--- config.mk ---
export PLATFORM = asap7
export DESIGN_NAME = mmult_arbiter_flat
export DESIGN_NICKNAME = d
export VERILOG_FILES = /design/src/rtl/mmult_arbiter_if.sv /design/src/rtl/mmult_arbiter.sv /design/src/flat_wrapper.sv
export SDC_FILE = /design/constraint.sdc
export NUM_CORES = 1
export LEC_CHECK = 0
export ABC_CLOCK_PERIOD_IN_PS = 675
export BUFFER_PORTS_ARGS = -buffer_cell BUFx4_ASAP7_75t_R
export CAP_MARGIN = 20
export CORE_AREA = 1 1 24.7 24.9
export CORNER = TC
export CTS_CLUSTER_DIAMETER = 8
export DETAILED_ROUTE_END_ITERATION = 8
export DIE_AREA = 0 0 25.7 25.9
export GPL_TIMING_DRIVEN = 1
export PLACE_DENSITY = 0.67
export SYNTH_ARGS = -nofsm -noshare
export SYNTH_HDL_FRONTEND = slang
export SYNTH_SLANG_ARGS = --single-unit
--- constraint.sdc ---
# times in ps, capacitances in fF
create_clock -name clk -period 675 [get_ports clk]
set_input_delay 67.5 -clock clk [delete_from_list [all_inputs] [get_ports clk]]
set_output_delay 67.5 -clock clk [all_outputs]
set_load 2 [all_outputs]
--- src/rtl/mmult_arbiter_if.sv ---
// Client and engine bus of the shared 3x3 matrix-multiply arbiter.
// Latency: n/a (signal bundle only).
// Backpressure: req is held by a client until its ack pulse.
interface mmult_arbiter_if;
    logic [1:0]   req;
    logic [71:0]  a0_mat;
    logic [71:0]  b0_mat;
    logic [71:0]  a1_mat;
    logic [71:0]  b1_mat;
    logic [1:0]   ack;
    logic [1:0]   done;
    logic [1:0]   err;
    logic [152:0] c_mat;
    logic         busy;
    logic         eng_clr;
    logic         eng_en;
    logic [71:0]  eng_a;
    logic [71:0]  eng_b;
    logic         eng_valid;
    logic [152:0] eng_c;

    // Arbiter side: takes client requests and engine results, drives the rest.
    modport slave (
        input  req, a0_mat, b0_mat, a1_mat, b1_mat, eng_valid, eng_c,
        output ack, done, err, c_mat, busy, eng_clr, eng_en, eng_a, eng_b
    );

    // Environment side: clients plus the engine.
    modport master (
        output req, a0_mat, b0_mat, a1_mat, b1_mat, eng_valid, eng_c,
        input  ack, done, err, c_mat, busy, eng_clr, eng_en, eng_a, eng_b
    );
endinterface

--- src/rtl/mmult_arbiter.sv ---
// Round-robin sharing of one 3x3 mmult engine between two requesters.
// Latency: ack at T, engine enabled from T+2, done at T+2+N (N = engine cycles, or TIMEOUT).
// Backpressure: one job at a time; other requests wait in IDLE until the owner's done.
module mmult_arbiter #(
    parameter int TIMEOUT = 16,
    parameter int CNT_W   = 5
) (
    input  logic           clk,
    input  logic           reset,
    mmult_arbiter_if.slave bus
);

    typedef enum logic [1:0] {IDLE, LOAD, RUN, DONE} state_t;

    state_t         state;
    state_t         state_nxt;
    logic           owner;
    logic           rr;
    logic           err_flag;
    logic [CNT_W-1:0] cnt;
    logic [71:0]    eng_a_q;
    logic [71:0]    eng_b_q;
    logic [152:0]   c_mat_q;

    logic           grant_vld;
    logic           grant_id;
    logic           timeout_hit;
    logic [1:0]     ack_c;
    logic [1:0]     done_c;
    logic [1:0]     err_c;

    assign timeout_hit = (cnt == CNT_W'(TIMEOUT - 1));

    // Grant selection: only in IDLE; on a tie the requester that did not own the last job wins.
    always_comb begin
        grant_vld = 1'b0;
        grant_id  = 1'b0;
        if (!reset && state == IDLE) begin
            case (bus.req)
                2'b01:   begin grant_vld = 1'b1; grant_id = 1'b0; end
                2'b10:   begin grant_vld = 1'b1; grant_id = 1'b1; end
                2'b11:   begin grant_vld = 1'b1; grant_id = ~rr;  end
                default: begin grant_vld = 1'b0; grant_id = 1'b0; end
            endcase
        end
    end

    // Next-state logic; a valid result takes precedence over a coincident timeout.
    always_comb begin
        state_nxt = state;
        case (state)
            IDLE: if (grant_vld) state_nxt = LOAD;
            LOAD: state_nxt = RUN;
            RUN:  if (bus.eng_valid || timeout_hit) state_nxt = DONE;
            DONE: state_nxt = IDLE;
            default: state_nxt = IDLE;
        endcase
    end

    // Pulse outputs; reset forces them quiet even if the state register is still mid-job.
    always_comb begin
        ack_c  = 2'b00;
        done_c = 2'b00;
        err_c  = 2'b00;
        if (grant_vld) ack_c[grant_id] = 1'b1;
        if (!reset && state == DONE) begin
            done_c[owner] = 1'b1;
            err_c[owner]  = err_flag;
        end
    end

    // State, operand latch, run counter and result capture.
    always_ff @(posedge clk) begin
        if (reset) begin
            state    <= IDLE;
            owner    <= 1'b0;
            rr       <= 1'b0;
            err_flag <= 1'b0;
            cnt      <= '0;
            eng_a_q  <= '0;
            eng_b_q  <= '0;
            c_mat_q  <= '0;
        end else begin
            state <= state_nxt;
            if (grant_vld) begin
                owner   <= grant_id;
                eng_a_q <= grant_id ? bus.a1_mat : bus.a0_mat;
                eng_b_q <= grant_id ? bus.b1_mat : bus.b0_mat;
            end
            case (state)
                LOAD: cnt <= '0;
                RUN: begin
                    cnt <= cnt + CNT_W'(1);
                    if (bus.eng_valid) begin
                        c_mat_q  <= bus.eng_c;
                        err_flag <= 1'b0;
                    end else if (timeout_hit) begin
                        c_mat_q  <= '0;
                        err_flag <= 1'b1;
                    end
                end
                DONE: rr <= owner;
                default: ;
            endcase
        end
    end

    assign bus.ack     = ack_c;
    assign bus.done    = done_c;
    assign bus.err     = err_c;
    assign bus.c_mat   = c_mat_q;
    assign bus.busy    = !reset && (state != IDLE);
    assign bus.eng_clr = reset || (state == LOAD);
    assign bus.eng_en  = !reset && (state == RUN);
    assign bus.eng_a   = eng_a_q;
    assign bus.eng_b   = eng_b_q;

endmodule

--- src/flat_wrapper.sv ---
// flat-port wrapper written by rule: the top's interface ports become plain ports
module mmult_arbiter_flat 
#(
    parameter int TIMEOUT = 16,
    parameter int CNT_W   = 5
)
  (clk, reset, bus_req, bus_a0_mat, bus_b0_mat, bus_a1_mat, bus_b1_mat, bus_eng_valid, bus_eng_c, bus_ack, bus_done, bus_err, bus_c_mat, bus_busy, bus_eng_clr, bus_eng_en, bus_eng_a, bus_eng_b);
  mmult_arbiter_if bus_i ();
  input  logic clk;
  input  logic reset;
  input wire logic [$bits(bus_i.req)-1:0] bus_req;
  input wire logic [$bits(bus_i.a0_mat)-1:0] bus_a0_mat;
  input wire logic [$bits(bus_i.b0_mat)-1:0] bus_b0_mat;
  input wire logic [$bits(bus_i.a1_mat)-1:0] bus_a1_mat;
  input wire logic [$bits(bus_i.b1_mat)-1:0] bus_b1_mat;
  input wire logic [$bits(bus_i.eng_valid)-1:0] bus_eng_valid;
  input wire logic [$bits(bus_i.eng_c)-1:0] bus_eng_c;
  output wire logic [$bits(bus_i.ack)-1:0] bus_ack;
  output wire logic [$bits(bus_i.done)-1:0] bus_done;
  output wire logic [$bits(bus_i.err)-1:0] bus_err;
  output wire logic [$bits(bus_i.c_mat)-1:0] bus_c_mat;
  output wire logic [$bits(bus_i.busy)-1:0] bus_busy;
  output wire logic [$bits(bus_i.eng_clr)-1:0] bus_eng_clr;
  output wire logic [$bits(bus_i.eng_en)-1:0] bus_eng_en;
  output wire logic [$bits(bus_i.eng_a)-1:0] bus_eng_a;
  output wire logic [$bits(bus_i.eng_b)-1:0] bus_eng_b;
  assign bus_i.req = bus_req;
  assign bus_i.a0_mat = bus_a0_mat;
  assign bus_i.b0_mat = bus_b0_mat;
  assign bus_i.a1_mat = bus_a1_mat;
  assign bus_i.b1_mat = bus_b1_mat;
  assign bus_i.eng_valid = bus_eng_valid;
  assign bus_i.eng_c = bus_eng_c;
  assign bus_ack = bus_i.ack;
  assign bus_done = bus_i.done;
  assign bus_err = bus_i.err;
  assign bus_c_mat = bus_i.c_mat;
  assign bus_busy = bus_i.busy;
  assign bus_eng_clr = bus_i.eng_clr;
  assign bus_eng_en = bus_i.eng_en;
  assign bus_eng_a = bus_i.eng_a;
  assign bus_eng_b = bus_i.eng_b;
  mmult_arbiter #(.TIMEOUT(TIMEOUT), .CNT_W(CNT_W)) u_core (.clk(clk), .reset(reset), .bus(bus_i));
endmodule
# [Word level (Yosys, flattened, before mapping)]
# Cells that the tools add are included.
[word_totals] ff_bits=307 latchBits=0 mem_bits_rw=0 rom_bits=0 inputBits=446 out_inout_bits=306 wordCells=61 memories=0
[op_classes] add_sub_neg=1 multipliers=0 div_mod_pow=0 order_cmp=4 eq_ne=9 shifts=0 mux=21 bitwise_logic=2 reduce_logical=16
[op_table] operator="$mux 153" n=2
[op_table] operator="$mux 72" n=2
[op_table] operator="$mux 2" n=5
[op_table] operator="$pmux 5 s2" n=1
[op_table] operator="$eq 2x2->1 const B" n=4
[op_table] operator="$pmux 2 s4" n=1
[op_table] operator="$mux 1" n=7
[op_table] operator="$logic_and 1x1->1" n=6
[op_table] operator="$reduce_bool 2->1" n=3
[op_table] operator="$add 5x1->5 const B" n=1
[op_table] operator="$eq 5x4->1 const B" n=1
[op_table] operator="$eq 2x1->1 const B" n=2
[op_table] operator="$lt 1x2->1 const B" n=2
[op_table] operator="$ne 2x1->1 const B" n=2
[op_table] operator="$reduce_and 2->1" n=2
[op_table] operator="$reduce_or 3->1" n=1
[op_table] operator="$and 2x2->2" n=1
[op_table] operator="$demux 1 s1" n=2
[op_table] operator="$ge 1x1->1 const B" n=2
[op_table] operator="$logic_not 2->1" n=1
[op_table] operator="$logic_or 1x1->1" n=2
[op_table] operator="$pmux 1 s2" n=1
[op_table] operator="$logic_not 1->1" n=1
[op_table] operator="$not 1->1" n=1

# [Logic depth before layout (Yosys ltp)]
# Gate-level depths: netlist of the first run.
[logic_depth] word_depth=8 ltp_mapped=8 mapped_depth_nobuf=4

# [Worst setup path before layout of the first run]
# No wires, ideal clock.
[synth_path] kind="input to output" from="in reset" to="out bus_ack[1]" t_arrival_ps=219.7 path_slack_ps=387.8 cell_stages=7 n_path_buf=4 path_cell_list="BUFx6f INVx2 AND3x1 OA211x2 BUFx3 BUFx3 BUFx2"
[synth_via] elab_chain_len=8 elab_cells_between_ends=10
[synth_rtl] element="from (decl)" line_no="flat_wrapper.sv:10" source="input logic reset;"
[synth_rtl] element="$logic_not 1->1 (*)" line_no="mmult_arbiter.sv:38" source="if (!reset && state == IDLE) begin"
[synth_rtl] element="$logic_and 1x1->1 (*)" line_no="mmult_arbiter.sv:38"
[synth_rtl] element="$mux 1 (*)" line_no="mmult_arbiter.sv:38"
[synth_rtl] element="via u_core.grant_id" line_no="mmult_arbiter.sv:26" source="logic grant_id;"
[synth_rtl] element="$lt 1x2->1 (implied by the code) or $ge 1x1->1 (tied branches)" line_no="mmult_arbiter.sv:65" source="if (grant_vld) ack_c[grant_id] = 1'b1;"
[synth_rtl] element="$logic_and 1x1->1 (implied by the code)" line_no="mmult_arbiter.sv:65"
[synth_rtl] element="$mux 1 (implied by the code)" line_no="mmult_arbiter.sv:65"
[synth_rtl] element="$demux 1 s1 (*)" line_no="mmult_arbiter.sv:65"
[synth_rtl] element="$mux 2 (*)" line_no="mmult_arbiter.sv:65"
[synth_rtl] element="to (decl)" line_no="flat_wrapper.sv:18" source="output wire logic [$bits(bus_i.ack)-1:0] bus_ack;"
# The timed path passes the listed nets; every way through them passes the cells marked *.

# [Worst setup path after layout of the first run]
[layout_path] from="reg u_core.state[1]" to="reg u_core.c_mat_q[110] (netlist: u_core.bus.c_mat[110])"
[layout_via] elab_chain_len=2
[layout_rtl] element="from (decl)" line_no="mmult_arbiter.sv:15" source="state_t state;"
[layout_rtl] element="from (signal assigned)" line_no="mmult_arbiter.sv:84" source="state <= state_nxt;"
[layout_rtl] element="$eq 2x2->1" line_no="mmult_arbiter.sv:90" source="case (state)"
[layout_rtl] element="$reduce_and 2->1 (no source line)"
[layout_rtl] element="to (signal assigned)" line_no="mmult_arbiter.sv:95" source="c_mat_q <= bus.eng_c;"
[layout_rtl] element="to (decl)" line_no="mmult_arbiter.sv:23" source="logic [152:0] c_mat_q;"
# No other way between the ends.
# A chain may end at the register's enable or synchronous reset.

==> summary.md, run 1 <==
| Metric | Value |
|---|---|
| Status | finished clean |
| Vias/cell | 6.80 |
| Combinational group share of total power | 21.4% |
| Number of remaining DRC errors | 0 |
| Most frequent cells in the layout | BUFx4 (750), BUFx2 (396), INVx1 (310) |
| Detail Route Antenna Nets | 0 |
| Initial DRT Pass Iterations | 6 |
| Required time of the worst setup path | 753 ps |
| Average cell area after synthesis | 0.135 um2 |
| Rows | 88 |
| TritonCTS clock tree | built |
| Core ar. | around 560 um2 |
| Port buffer count | 751 |
| Worst hold stages | 2 |
| Wire length of the first global-routing pass | 9.66 mm |
| Die area | 666 um2 |
| Sequential cell area | approximately 90 um2 |
| Reg2reg end | u_core.bus.c_mat[110]$_SDFFE_PP0P_ |
| Crit-path max FO | 116 |
| Global route overflow | 0 |
| Clock Latency Late Sink | just under 100 ps |
| Routed via count | 18100 |
| Slew @ Worst Pin | 289 ps |
| Critical Path AT | roughly 550 ps |
| Fin cells | 2658 |
| Minimum clock period | 468 ps |
| Worst-path clk slew | approximately 19 ps |
| Commonest non-fill, non-tap cell in the layout | BUFx4 |
| GRT Util Overall | 11.4% |
| CP Capture Point | u_core.bus.c_mat[110]$_SDFFE_PP0P_ |
| Synthesis-to-finish area growth | 63.1% |
| Placed Cells | between 2000 and 2500 |
| Die width | roughly 26 um |
| Type of the worst setup path | flip-flop to flip-flop |
| Number of global-route vias before repair | roughly 17000 |
| CP peak stage delay | 106 ps |
| Buf/Inv on CP | 2 |
| Area of the multi-input gates | 74.6 um2 |
| CTS Hold Bufs | 317 |
| Skew final | 10.6 ps |
| VDD IR max | 0.00193 V |
| Clock Path Buffers | 3 |
| Internal power | 0.00118 W |
| Class of the worst hold path | input port to flip-flop |
| Slowest cell on crit path | AND3x1 |
| Largest net degree at the start of global routing | approximately 150 |
| RSZ-0062 raised after global routing | no |
| Total Routed Length | 6.78 mm |
| FMAX | 2140 MHz |
| Reg power frac | approximately two fifths |
| Sequential-to-total area share from yosys stat | 47.8% |
| Nets | 2904 |
| Synthesis Warnings | 1 |
| R2R setup slack | 207 ps |
| RR Startpoint | u_core.state[1]$_SDFFE_PP0P_ |
| # diodes | 0 |
| CP Launch Type | flip-flop |
| Layout filler cell count | 2426 |
| MaxCap Viol Count | 0 |
| Num CTS Buffers | 30 |
| Initial DRC count | 543 |
| CP Depth | 5 |
| CTS H-tree depth | 1 |
| Crit path from | u_core.state[1]$_SDFFE_PP0P_ |
| Postcts setup bufs | 0 |
| Syn Std Cell Area | 187 um2 |
| Final setup viols | 0 |
| Cell breakdown of the critical path | INVx1, AND3x1, BUFx10, NAND2x1, AOI21x1 |
| CTS Root Cell | BUFx8 |
| Clock sink count | 307 |
| Net switching power | 0.000423 W |
| Post-CTS Resized | 0 |
| P per Cell Area | 5240 mW/mm2 |
| Path depth of the worst reg2reg path | 5 |
| Crit path max-delay family | simple AND/OR/NAND/NOR gates |
| Initial Utilization | 33.3% |
| Leak | about 320 nW |
| Setup TNS | 0 ps |
| Mapped Cells | 1387 |
| Gpl congestion | 0.614 |
| Distinct cells, synth | 24 |
| Final HPWL DP | 4.78 mm |
| Die H | 25.9 um |
| Max Slew Vio Count | 0 |
| Share of cells above drive strength 1 | 55.5% |
| Wire per inst | ~2.6 um |
| Crit end category | flip-flop |
| Switching share of power | 26.4% |
| Post-synth net total | 1833 |
| Final hold violation count | 0 |
| I/O pin count | 752 |
| Max_slew headroom | 9.83% |
| Clock power share | 40.3% |
| FF+latch count, synth | 307 |
| Final Cycle Share | 69.3% |
| Final Util | 54.4% |
==> stage by stage <==
stage | hold slack (ps) | area, um2 | power (W) | worst slack (ps)
after global routing | -0.480 | 306 | 0.00164 | 192
after floorplan | 59.1 | 187 | 0.000769 | 388
after detailed placement | 63.3 | 262 | 0.000916 | 261
after CTS | 0.0572 | 299 | 0.00159 | 240
after global placement | 63.4 | 262 | 0.000915 | 270
final | 3.21 | 306 | 0.00160 | 207
==> cells in the mapped netlist <==
master    count  area share, %
AND3x1        9           0.42
OR2x2         1          0.047
DFFHQNx1    307             48
AND2x2        4           0.19
INVx1       310            7.2
AND5x1        1          0.062
OR3x1       155            7.2
BUFx6f        8           0.62
AND4x1        1          0.054
INVx2         1          0.031
OA21x2        6           0.33
AO222x2     144             13
BUFx2        97            3.8
NAND2x1     155            7.2
OR4x1         2           0.11
AOI211x1      3           0.28
OA211x2       5           0.31
OR5x1         1          0.062
AO21x1        3           0.14
BUFx3        15           0.70
AOI21x1     154            9.6
NOR2x1        3           0.14
XNOR2x2       1          0.086
NOR2x2        1          0.078
==> cell families (layout without fill, tap and decap cells) <==
kind of cell / after synthesis / after routing / synth area share (%)
and+or+nand+nor: 333 / 333 / 15.6
buffers and inverters: 431 / 1526 / 12.4
DFF: 307 / 307 / 47.8
AOI/OAI and AO/OA: 315 / 315 / 24.1
xor gates and xnor gates: 1 / 1 / 0.0856
==> power groups by stage <==
stage          Combinational (W)  Sequential [W]  Clock, W
2_1_floorplan           0.000142        0.000627         0
3_3_place_gp            0.000286        0.000629         0
3_5_place_dp            0.000287        0.000629         0
4_1_cts                 0.000328        0.000614  0.000650
5_1_grt                 0.000353        0.000614  0.000669
6_report                0.000342        0.000613  0.000645
==> state kept, by name, summed over array words and instances (netlist names) <==
register / cells
u_core.owner: 1
u_core.rr: 1
u_core.bus.eng_b: 72
u_core.cnt: 5
u_core.bus.eng_a: 72
u_core.err_flag: 1
u_core.bus.c_mat: 153
u_core.state: 2
==> area by class of cell <==
type                       instances  area share (%)
multi-input combinational        649            24.4
clock buffer                      38            3.69
sequential                       307            29.3
clock inverter                    18            1.17
tap                              176            1.68
inverter                         311            4.46
timing repair buffer            1159            35.3
==> routing by layer <==
metal / routed length (um) / vias to the layer above / GRT usage, % / share of wire (%)
M1: - / 6825 / - / -
M2: 2280 / 9175 / 23.0 / 34
M3: 3000 / 1582 / 21.2 / 44
M4: 998 / 471 / 7.61 / 15
M5: 492 / 10 / 4.49 / 7.3
M6: 5 / 2 / 0 / 0.074
M7: 0 / - / 0 / 0
==> worst min-delay path by stage <==
stage | endpoint | start
finish | u_core.bus.c_mat[30]$_SDFFE_PP0P_ | reset
global route | u_core.bus.eng_b[18]$_SDFFE_PP0P_ | bus_b0_mat[18]
CTS | u_core.bus.eng_b[46]$_SDFFE_PP0P_ | bus_b0_mat[46]
detailed placement | u_core.err_flag$_SDFFE_PP0P_ | u_core.err_flag$_SDFFE_PP0P_
global placement | u_core.err_flag$_SDFFE_PP0P_ | u_core.err_flag$_SDFFE_PP0P_
floorplan | u_core.err_flag$_SDFFE_PP0P_ | u_core.err_flag$_SDFFE_PP0P_
Note: power is estimated with default switching activity, not from simulation.
==> run 2, diff against run 1 <==
ABC_AREA = 1   (was not set)
ABC_CLOCK_PERIOD_IN_PS = 400   (was 675)
CORE_AREA = 1 1 25 25.2   (was 1 1 24.7 24.9)
DIE_AREA = 0 0 26 26.2   (was 0 0 25.7 25.9)
PLACE_DENSITY = 0.83   (was 0.67)
clock period = 400 ps   (was 675 ps; I/O delays follow)
==> run 2 against run 1 <==
The flow now finishes with violations (slew limit, setup timing). Total power is 86% higher. Non-clock buffer count is 476 higher. Final cell count is 45% higher. Clock power is 77% higher. Clock skew is 3.1 ps higher. Utilization is 18 points higher. Critical path depth is 2 higher. Routed wire length is 39% higher. Sequential power is 66% higher. Combinational power is 140% higher. First-iteration DRC count is 33% lower. Area after synthesis is 42% higher.
==> summary.md, run 2 <==
| Metric | Value |
|---|---|
| Final Cycle Share | 102% (+32 points) |
| Main synth FF type | DFFHQNx1 |
| Slew @ Worst Pin | 380 ps (+91.4 ps) |
| Min-delay src | bus_eng_c[30] |
| Crit path max-delay family | simple AND/OR/NAND/NOR gates |
| Required time of the worst setup path | 488 ps (-264 ps) |
| Global route overflow | 0 (unchanged) |
| Wire per inst | 2.44 um (-4.4%) |
| RSZ-0062 raised after global routing | no |
| Buf/Inv on CP | 3 (+1) |
| Nets | 4107 (+41%) |
| Hold EP | u_core.bus.c_mat[30]$_SDFFE_PP0P_ |
| Type of the worst setup path | flip-flop to flip-flop |
| Worst-path clk slew | 17 ps (-2 ps) |
| Final hold slack | 5.33 ps (+2.12 ps) |
| Most common cell in the synthesized netlist | INVx1 |
| M3 routed WL | 4.73 mm (+58%) |
| Vias/cell | 6.70 (-1.4%) |
| # diodes | 0 (unchanged) |
| Final setup margin | -6.35 ps (-214 ps) |
| Total Routed Length | 9.42 mm (+39%) |
| RR Startpoint | u_core.state[1]$_SDFFE_PP0P_ |
| Max FFs per register | 153 (unchanged) |
| Wire length of the first global-routing pass | 13.1 mm (+35%) |
| Detail Route Antenna Nets | 0 (unchanged) |
| Die H | 26.2 um (+1.2%) |
| Cell breakdown of the critical path | INVx2, NAND2x2, NOR2x2, BUFx24, NAND2x1, BUFx2, AOI21x1 |
| Share of cells above drive strength 1 | 46.6% (-8.9 points) |
| Crit path from | u_core.state[1]$_SDFFE_PP0P_ |
| Clock Latency Late Sink | 103 ps (+5 ps) |
| Syn Std Cell Area | 266 um2 (+42%) |
| Crit-path max FO | 154 (+33%) |
| Die area | 681 um2 (+2.3%) |
| Average cell area after synthesis | 0.123 um2 (-8.6%) |
| Max Slew Vio Count | 89 (+89) |
| DR WL M4 | 1.32 mm (+33%) |
| Synth area leader | DFFHQNx1 |
| Status | complete, but fails checks |
| CTS Root Cell | BUFx8 |
| Initial DRC count | 365 (-33%) |
| Final hold violation count | 0 (unchanged) |
| Yosys top cell area share | 33.6% (-14 points) |
| GRT Util Overall | 15.0% (+3.6 points) |
| I/O pin count | 752 (unchanged) |
| Class of the worst hold path | input port to flip-flop |
| Num CTS Buffers | 30 (unchanged) |
| TritonCTS clock tree | built |
| Mapped Cells | 2159 (+56%) |
| Core ar. | 575 um2 (+2.3%) |
| Path depth of the worst reg2reg path | 7 (+2) |
| Synth top cells by count | INVx1 (453), AOI21x1 (444), NAND2x1 (314), DFFHQNx1 (307), NOR2x1 (157) |
| DRT M2 WL | 2.73 mm (+20%) |
| Sequential-to-total area share from yosys stat | 33.6% (-14 points) |
| Initial DRT Pass Iterations | 4 (-2) |
| Post-synth net total | 2605 (+42%) |
| MaxCap Viol Count | 0 (unchanged) |
| CTS H-tree depth | 1 (unchanged) |
| Commonest non-fill, non-tap cell in the layout | BUFx2 |
| R2R setup slack | -6 ps (-214 ps) |
| Final setup viols | 4 (+4) |
| Distinct cells, synth | 25 (+4.2%) |
| Reg2reg end | u_core.bus.c_mat[143]$_SDFFE_PP0P_ |
| Die width | 26 um (+1.2%) |
| Synthesis Warnings | 1 (unchanged) |
| Pre-CTS worst setup slack | 67.5 ps (-194 ps) |
| Number of remaining DRC errors | 0 (unchanged) |
| Final HPWL DP | 5.63 mm (+18%) |
| Leak | 412 nW (+28%) |
| Failing checks | slew limit, setup timing |
| Number of global-route vias before repair | 24400 (+47%) |
| Routed via count | 25900 (+43%) |
| Port buffer count | 751 (unchanged) |
| Initial Utilization | 46.3% (+13 points) |
| Tot Pwr | 0.00298 W (+86%) |
| Synthesis-to-finish area growth | 56.7% |
| Rows | 89 (+1.1%) |
| Async S/R FF share, synth | 0% (unchanged) |
| Worst hold stages | 5 (+3) |
| FMAX | 2460 MHz (+15%) |
| P per Cell Area | 7140 mW/mm2 (+36%) |
| Clock sink count | 307 (unchanged) |
| Most frequent cells in the layout | BUFx2 (823), BUFx4 (750), INVx1 (453) |
| Clock Path Buffers | 3 (unchanged) |
| Critical Path AT | 494 ps (-51 ps) |
| FF+latch count, synth | 307 (unchanged) |
| Max_slew headroom | -18.7% (-29 points) |
| CP peak stage delay | 68 ps (-37 ps) |
| Minimum clock period | 406 ps (-61.3 ps) |
| VDD IR max | 0.00336 V (+74%) |
| Largest cells by area after synthesis | DFFHQNx1 (34%), AOI21x1 (19%), NAND2x1 (10%) |
| Crit end category | flip-flop |
| Skew final | 13.7 ps (+3.11 ps) |
| Gpl congestion | 0.615 (+0.26%) |
| CP Launch Type | flip-flop |
| Largest net degree at the start of global routing | 155 (+6.2%) |
| Slowest cell on crit path | DFFHQNx2 |
## run 2: cell count changes in the layout (fill, tap and decap cells not counted), moves of 5 or more
cell and delta:
OA211x2 -5, NOR2x1 +153, NAND2x2 +12, NAND2x1 +148, OR3x1 -155, BUFx3 +28, NOR3x1 +146, BUFx10 +5
AO222x2 -144, NAND3x1 +145, INVx1 +143, BUFx6f +15, BUFx2 +427, AOI21x1 +290
## run 2: report_power, final
| group | switching, W | internal (W) |
|---|---|---|
| Sequential | 0.0000329 | 0.000990 |
| Clock | 0.000436 | 0.000708 |
| Combinational | 0.000419 | 0.000393 |
| Total | 0.000888 | 0.00209 |
## run 2: area by class of cell
class	count	area [um2]
fillers	1841	158
multi-input cells	1231	143
clock buffers	44	13.0
repair buffers	1635	145
well taps	178	5.19
flip-flops and latches	307	89.6
clock inverters	12	1.68
inverters	456	20.0
## run 2: timing repair
action / CTS / global route
setup endpoints to repair: 1 / 30
hold buffers: 606 / 217
pin swaps: 0 / 3
setup buffers: 1 / 12
gates cloned: 0 / 0
hold endpoints to repair: 298 / 99
resized for setup: 2 / 12
## run 2: how the worst max path moves through the flow
| stage | end | slack, ps | depth (start not counted) |
|---|---|---|---|
| floorplan | u_core.bus.c_mat[24]$_SDFFE_PP0P_ | 138 | 10 |
| global placement | u_core.bus.c_mat[57]$_SDFFE_PP0P_ | 72 | 7 |
| detailed placement | u_core.bus.c_mat[142]$_SDFFE_PP0P_ | 68 | 7 |
| CTS | bus_ack[0] | 9 | 4 |
| global route | bus_ack[0] | 6 | 6 |
| finish | u_core.bus.c_mat[143]$_SDFFE_PP0P_ | -6 | 7 |
## run 2: per-stage QoR
step / TNS, ps / cells / cell area (um2) / utilization [%]
floorplan: 0 / 2159 / 266 / -
global placement: 0 / 2971 / 341 / 59.3
detailed placement: 0 / 2971 / 341 / 59.3
CTS: 0 / 3634 / 400 / 69.5
global route: 0 / 3863 / 417 / 72.6
finish: -15.3 / 3863 / 417 / 72.6
## run 2: cells by family (layout without fill, tap and decap cells)
family / count (synthesis) / count (layout) / synth area share (%)
flops: 307 / 307 / 33.6
simple gates: 775 / 775 / 33.5
compound gates: 456 / 456 / 20.0
buf+inv: 621 / 2147 / 12.9
## run 2: layer usage
metal / share of wire [%] / vias up / track usage (%)
M7: 0 / - / 0
M6: 0 / 0 / 0
M5: 6.7 / 2 / 5.65
M4: 14 / 600 / 6.48
M3: 50 / 2279 / 31.7
M2: 29 / 13400 / 29.4
M1: - / 9640 / -
## run 2: worst reg2reg max path, stage by stage, from the launching register on
cell and delay (ps):
DFFHQNx2 68, INVx2 14, NAND2x2 25, NOR2x2 22
BUFx24 43, NAND2x1 175, BUFx2 32, AOI21x1 12
==> run 3, diff against run 2 <==
==> constraint.sdc (replaced) <==
# times in ps, capacitances in fF
create_clock -name clk -period 400 [get_ports clk]
set_input_delay 0 -clock clk [delete_from_list [all_inputs] [get_ports clk]]
set_output_delay 0 -clock clk [all_outputs]
set_load 2 [all_outputs]
==> run 3 against run 2 <==
The run ends with hold timing, slew limit, setup timing unresolved. Critical path depth unchanged. Flip-flop and latch count unchanged. Via count increased by 14%. Sequential share of layout area decreased by 1.6 points. Final cell count increased by 13%. Critical path type unchanged. Largest power group unchanged.
==> summary.md, run 3 (synthesis gave the netlist of run 2 again) <==
| Metric | Value |
|---|---|
| Max FFs per register | 153 (unchanged) |
| Commonest non-fill, non-tap cell in the layout | BUFx2 |
| Die width | 26 um (unchanged) |
| DR WL M4 | 1.68 mm (+27%) |
| Crit path max-delay family | simple AND/OR/NAND/NOR gates |
| Most frequent cells in the layout | BUFx2 (1337), BUFx4 (750), INVx1 (453) |
| Number of global-route vias before repair | 24300 (-0.57%) |
| Die area | 681 um2 (unchanged) |
| Core ar. | 575 um2 (unchanged) |
| Placed Cells | 2968 (-0.10%) |
| Final setup viols | 56 (+52) |
| GRT Util Overall | 15.1% (+0.045 points) |
| CP Launch Type | flip-flop |
| Synthesis-to-finish area growth | 69.6% |
| Crit-path max FO | 86 (-44%) |
| RR Startpoint | u_core.state[0]$_SDFFE_PP0P_ |
| CTS H-tree depth | 1 (unchanged) |
| Initial DRT Pass Iterations | 5 (+1) |
| Status | complete, but fails checks |
| Minimum clock period | 439 ps (+32.6 ps) |
| Nets | 4602 (+12%) |
| Wire per inst | 2.64 um (+8.4%) |
| TritonCTS clock tree | built |
| Clock Latency Late Sink | 100 ps (-3 ps) |
| Clock sink count | 307 (unchanged) |
| Final HPWL DP | 5.63 mm (-0.10%) |
| Worst-path clk slew | 16 ps (about the same) |
| Layout filler cell count | 1510 (-18%) |
| DR top layer | M7 |
| Cell breakdown of the critical path | NAND2x2, NOR2x1, BUFx6f, NAND2x1, BUFx2, AOI21x1, BUFx2 |
| CTS Root Cell | BUFx8 |
| Reg2reg end | u_core.bus.c_mat[145]$_SDFFE_PP0P_ |
| Initial Utilization | 46.3% (unchanged) |
| Wire length of the first global-routing pass | 13.1 mm (+0.12%) |
| Final hold violation count | 93 (+93) |
| Postcts setup bufs | 0 (-1) |
| Share of cells above drive strength 1 | 52.6% (+6.0 points) |
| Type of the worst setup path | flip-flop to flip-flop |
| Port buffer count | 751 (unchanged) |
| Gpl congestion | 0.620 (+0.75%) |
| Num CTS Buffers | 29 (-3.3%) |
| Critical path's most frequent cell | BUFx2 |
| Clock Path Buffers | 3 (unchanged) |
| Vias/cell | 6.78 (+1.2%) |
| Final hold slack | -47.9 ps (-53.2 ps) |
| Buf/Inv on CP | 3 (unchanged) |
| Slew @ Worst Pin | 355 ps (-24.8 ps) |
| I/O pin count | 752 (unchanged) |
| P per Cell Area | 6740 mW/mm2 (-5.5%) |
| Sequential cell area | 89.5 um2 (about the same) |
| Initial DRC count | 450 (+23%) |
| Class of the worst hold path | input port to flip-flop |
| R2R setup slack | -39 ps (-33 ps) |
| Slowest cell on crit path | DFFHQNx1 |
| CP peak stage delay | 80 ps (+12 ps) |
| DP Area | 340 um2 (-0.32%) |
| Critical Path AT | 533 ps (+38 ps) |
| Routed via count | 29500 (+14%) |
| Setup TNS | -1048 ps (-1033 ps) |
| Leak | 463 nW (+12%) |
| Max_slew headroom | -11.0% (+7.7 points) |
| Global route overflow | 0 (unchanged) |
| Detail Route Antenna Nets | 0 (unchanged) |
| Finished Cell Area | 452 um2 (+8.3%) |
| Skew final | 12.3 ps (-1.33 ps) |
| Final setup margin | -38.9 ps (-32.6 ps) |
| Hold EP | u_core.bus.eng_a[49]$_SDFFE_PP0P_ |
| Final Cycle Share | 110% (+8.1 points) |
| Required time of the worst setup path | 494 ps (+6 ps) |
| Number of remaining DRC errors | 0 (unchanged) |
| Failing checks | hold timing, slew limit, setup timing |
| MaxCap Viol Count | 0 (unchanged) |
| Pre-CTS worst setup slack | 63.6 ps (-3.96 ps) |
| FMAX | 2280 MHz (-7.4%) |
| Total Routed Length | 11.5 mm (+22%) |
| # diodes | 0 (unchanged) |
| Die H | 26.2 um (unchanged) |
| Path depth of the worst reg2reg path | 7 (unchanged) |
| Worst hold stages | 5 (unchanged) |
| Min-delay src | bus_a1_mat[49] |
| Fin cells | 4356 (+13%) |
| Largest net degree at the start of global routing | 90 (-42%) |
| DRT M2 WL | 3.05 mm (+12%) |
| VDD IR max | 0.00333 V (-1.0%) |
| Max Slew Vio Count | 36 (-60%) |
| Rows | 89 (unchanged) |
| M3 routed WL | 5.86 mm (+24%) |
| Area of the multi-input gates | 142 um2 (-0.49%) |
| Crit end category | flip-flop |
## run 3: cell types whose count changed in the layout (fill, tap and decap cells not counted), moves of 2 or more
cell,before,now
BUFx2,823,1337
BUFx6f,22,10
NAND2x1,303,314
NAND2x2,12,1
BUFx3,33,26
BUFx10,7,13
INVx3,6,2
BUFx16f,28,26
BUFx4f,4,2
## run 3: area by class of cell
type                            instances  share of cell area (%)
Timing Repair Buffer                 2131                    39.8
Multi-Input combinational cell       1231                    31.5
Sequential cell                       307                    19.8
Inverter                              456                    4.43
Clock buffer                           44                    2.85
Tap cell                              178                    1.15
Clock inverter                          9                   0.403
## run 3: per-stage QoR
stage	power, W	util [%]
floorplan	0.00144	-
global placement	0.00168	59.1
detailed placement	0.00169	59.1
CTS	0.00288	69.4
global route	0.00309	78.6
finish	0.00305	78.6
## run 3: timing repair
| item | CTS | global route |
|---|---|---|
| endpoints found under the setup margin | 0 | 3 |
| hold buffers | 608 | 727 |
| hold endpoints to repair | 303 | 280 |
| gates resized for setup | 0 | 1 |
## run 3: how the worst max path moves through the flow
stage / startpoint / to / slack, ps / cells after the start
after floorplan: u_core.state[1]$_SDFFE_PP0P_ / u_core.bus.c_mat[24]$_SDFFE_PP0P_ / 138 / 10
after global placement: u_core.state[1]$_SDFFE_PP0P_ / u_core.bus.c_mat[118]$_SDFFE_PP0P_ / 73 / 7
after detailed placement: u_core.state[1]$_SDFFE_PP0P_ / u_core.bus.c_mat[113]$_SDFFE_PP0P_ / 64 / 7
after CTS: u_core.state[0]$_SDFFE_PP0P_ / bus_ack[0] / 21 / 5
after global routing: u_core.state[0]$_SDFFE_PP0P_ / u_core.bus.c_mat[145]$_SDFFE_PP0P_ / -20 / 7
final: u_core.state[0]$_SDFFE_PP0P_ / u_core.bus.c_mat[145]$_SDFFE_PP0P_ / -39 / 7
## run 3: layer usage
metal	vias up	global-route usage, %
M6	6	0
M5	16	6.33
M2	15200	29.2
M3	3011	31.7
M4	716	6.31
M1	10600	-
M7	-	0
## run 3: report_power, final
group	switching [W]	internal [W]	total, W
clock	0.000440	0.000705	0.00114
sequential	0.0000368	0.000988	0.00103
combinational	0.000447	0.000429	0.000877
## run 3: tightest hold or removal path: cells and delay by family
family	cells	cell delay, ps
buffers and inverters	2	31
and+or+nand+nor	2	24
AOI/OAI and AO/OA	1	10
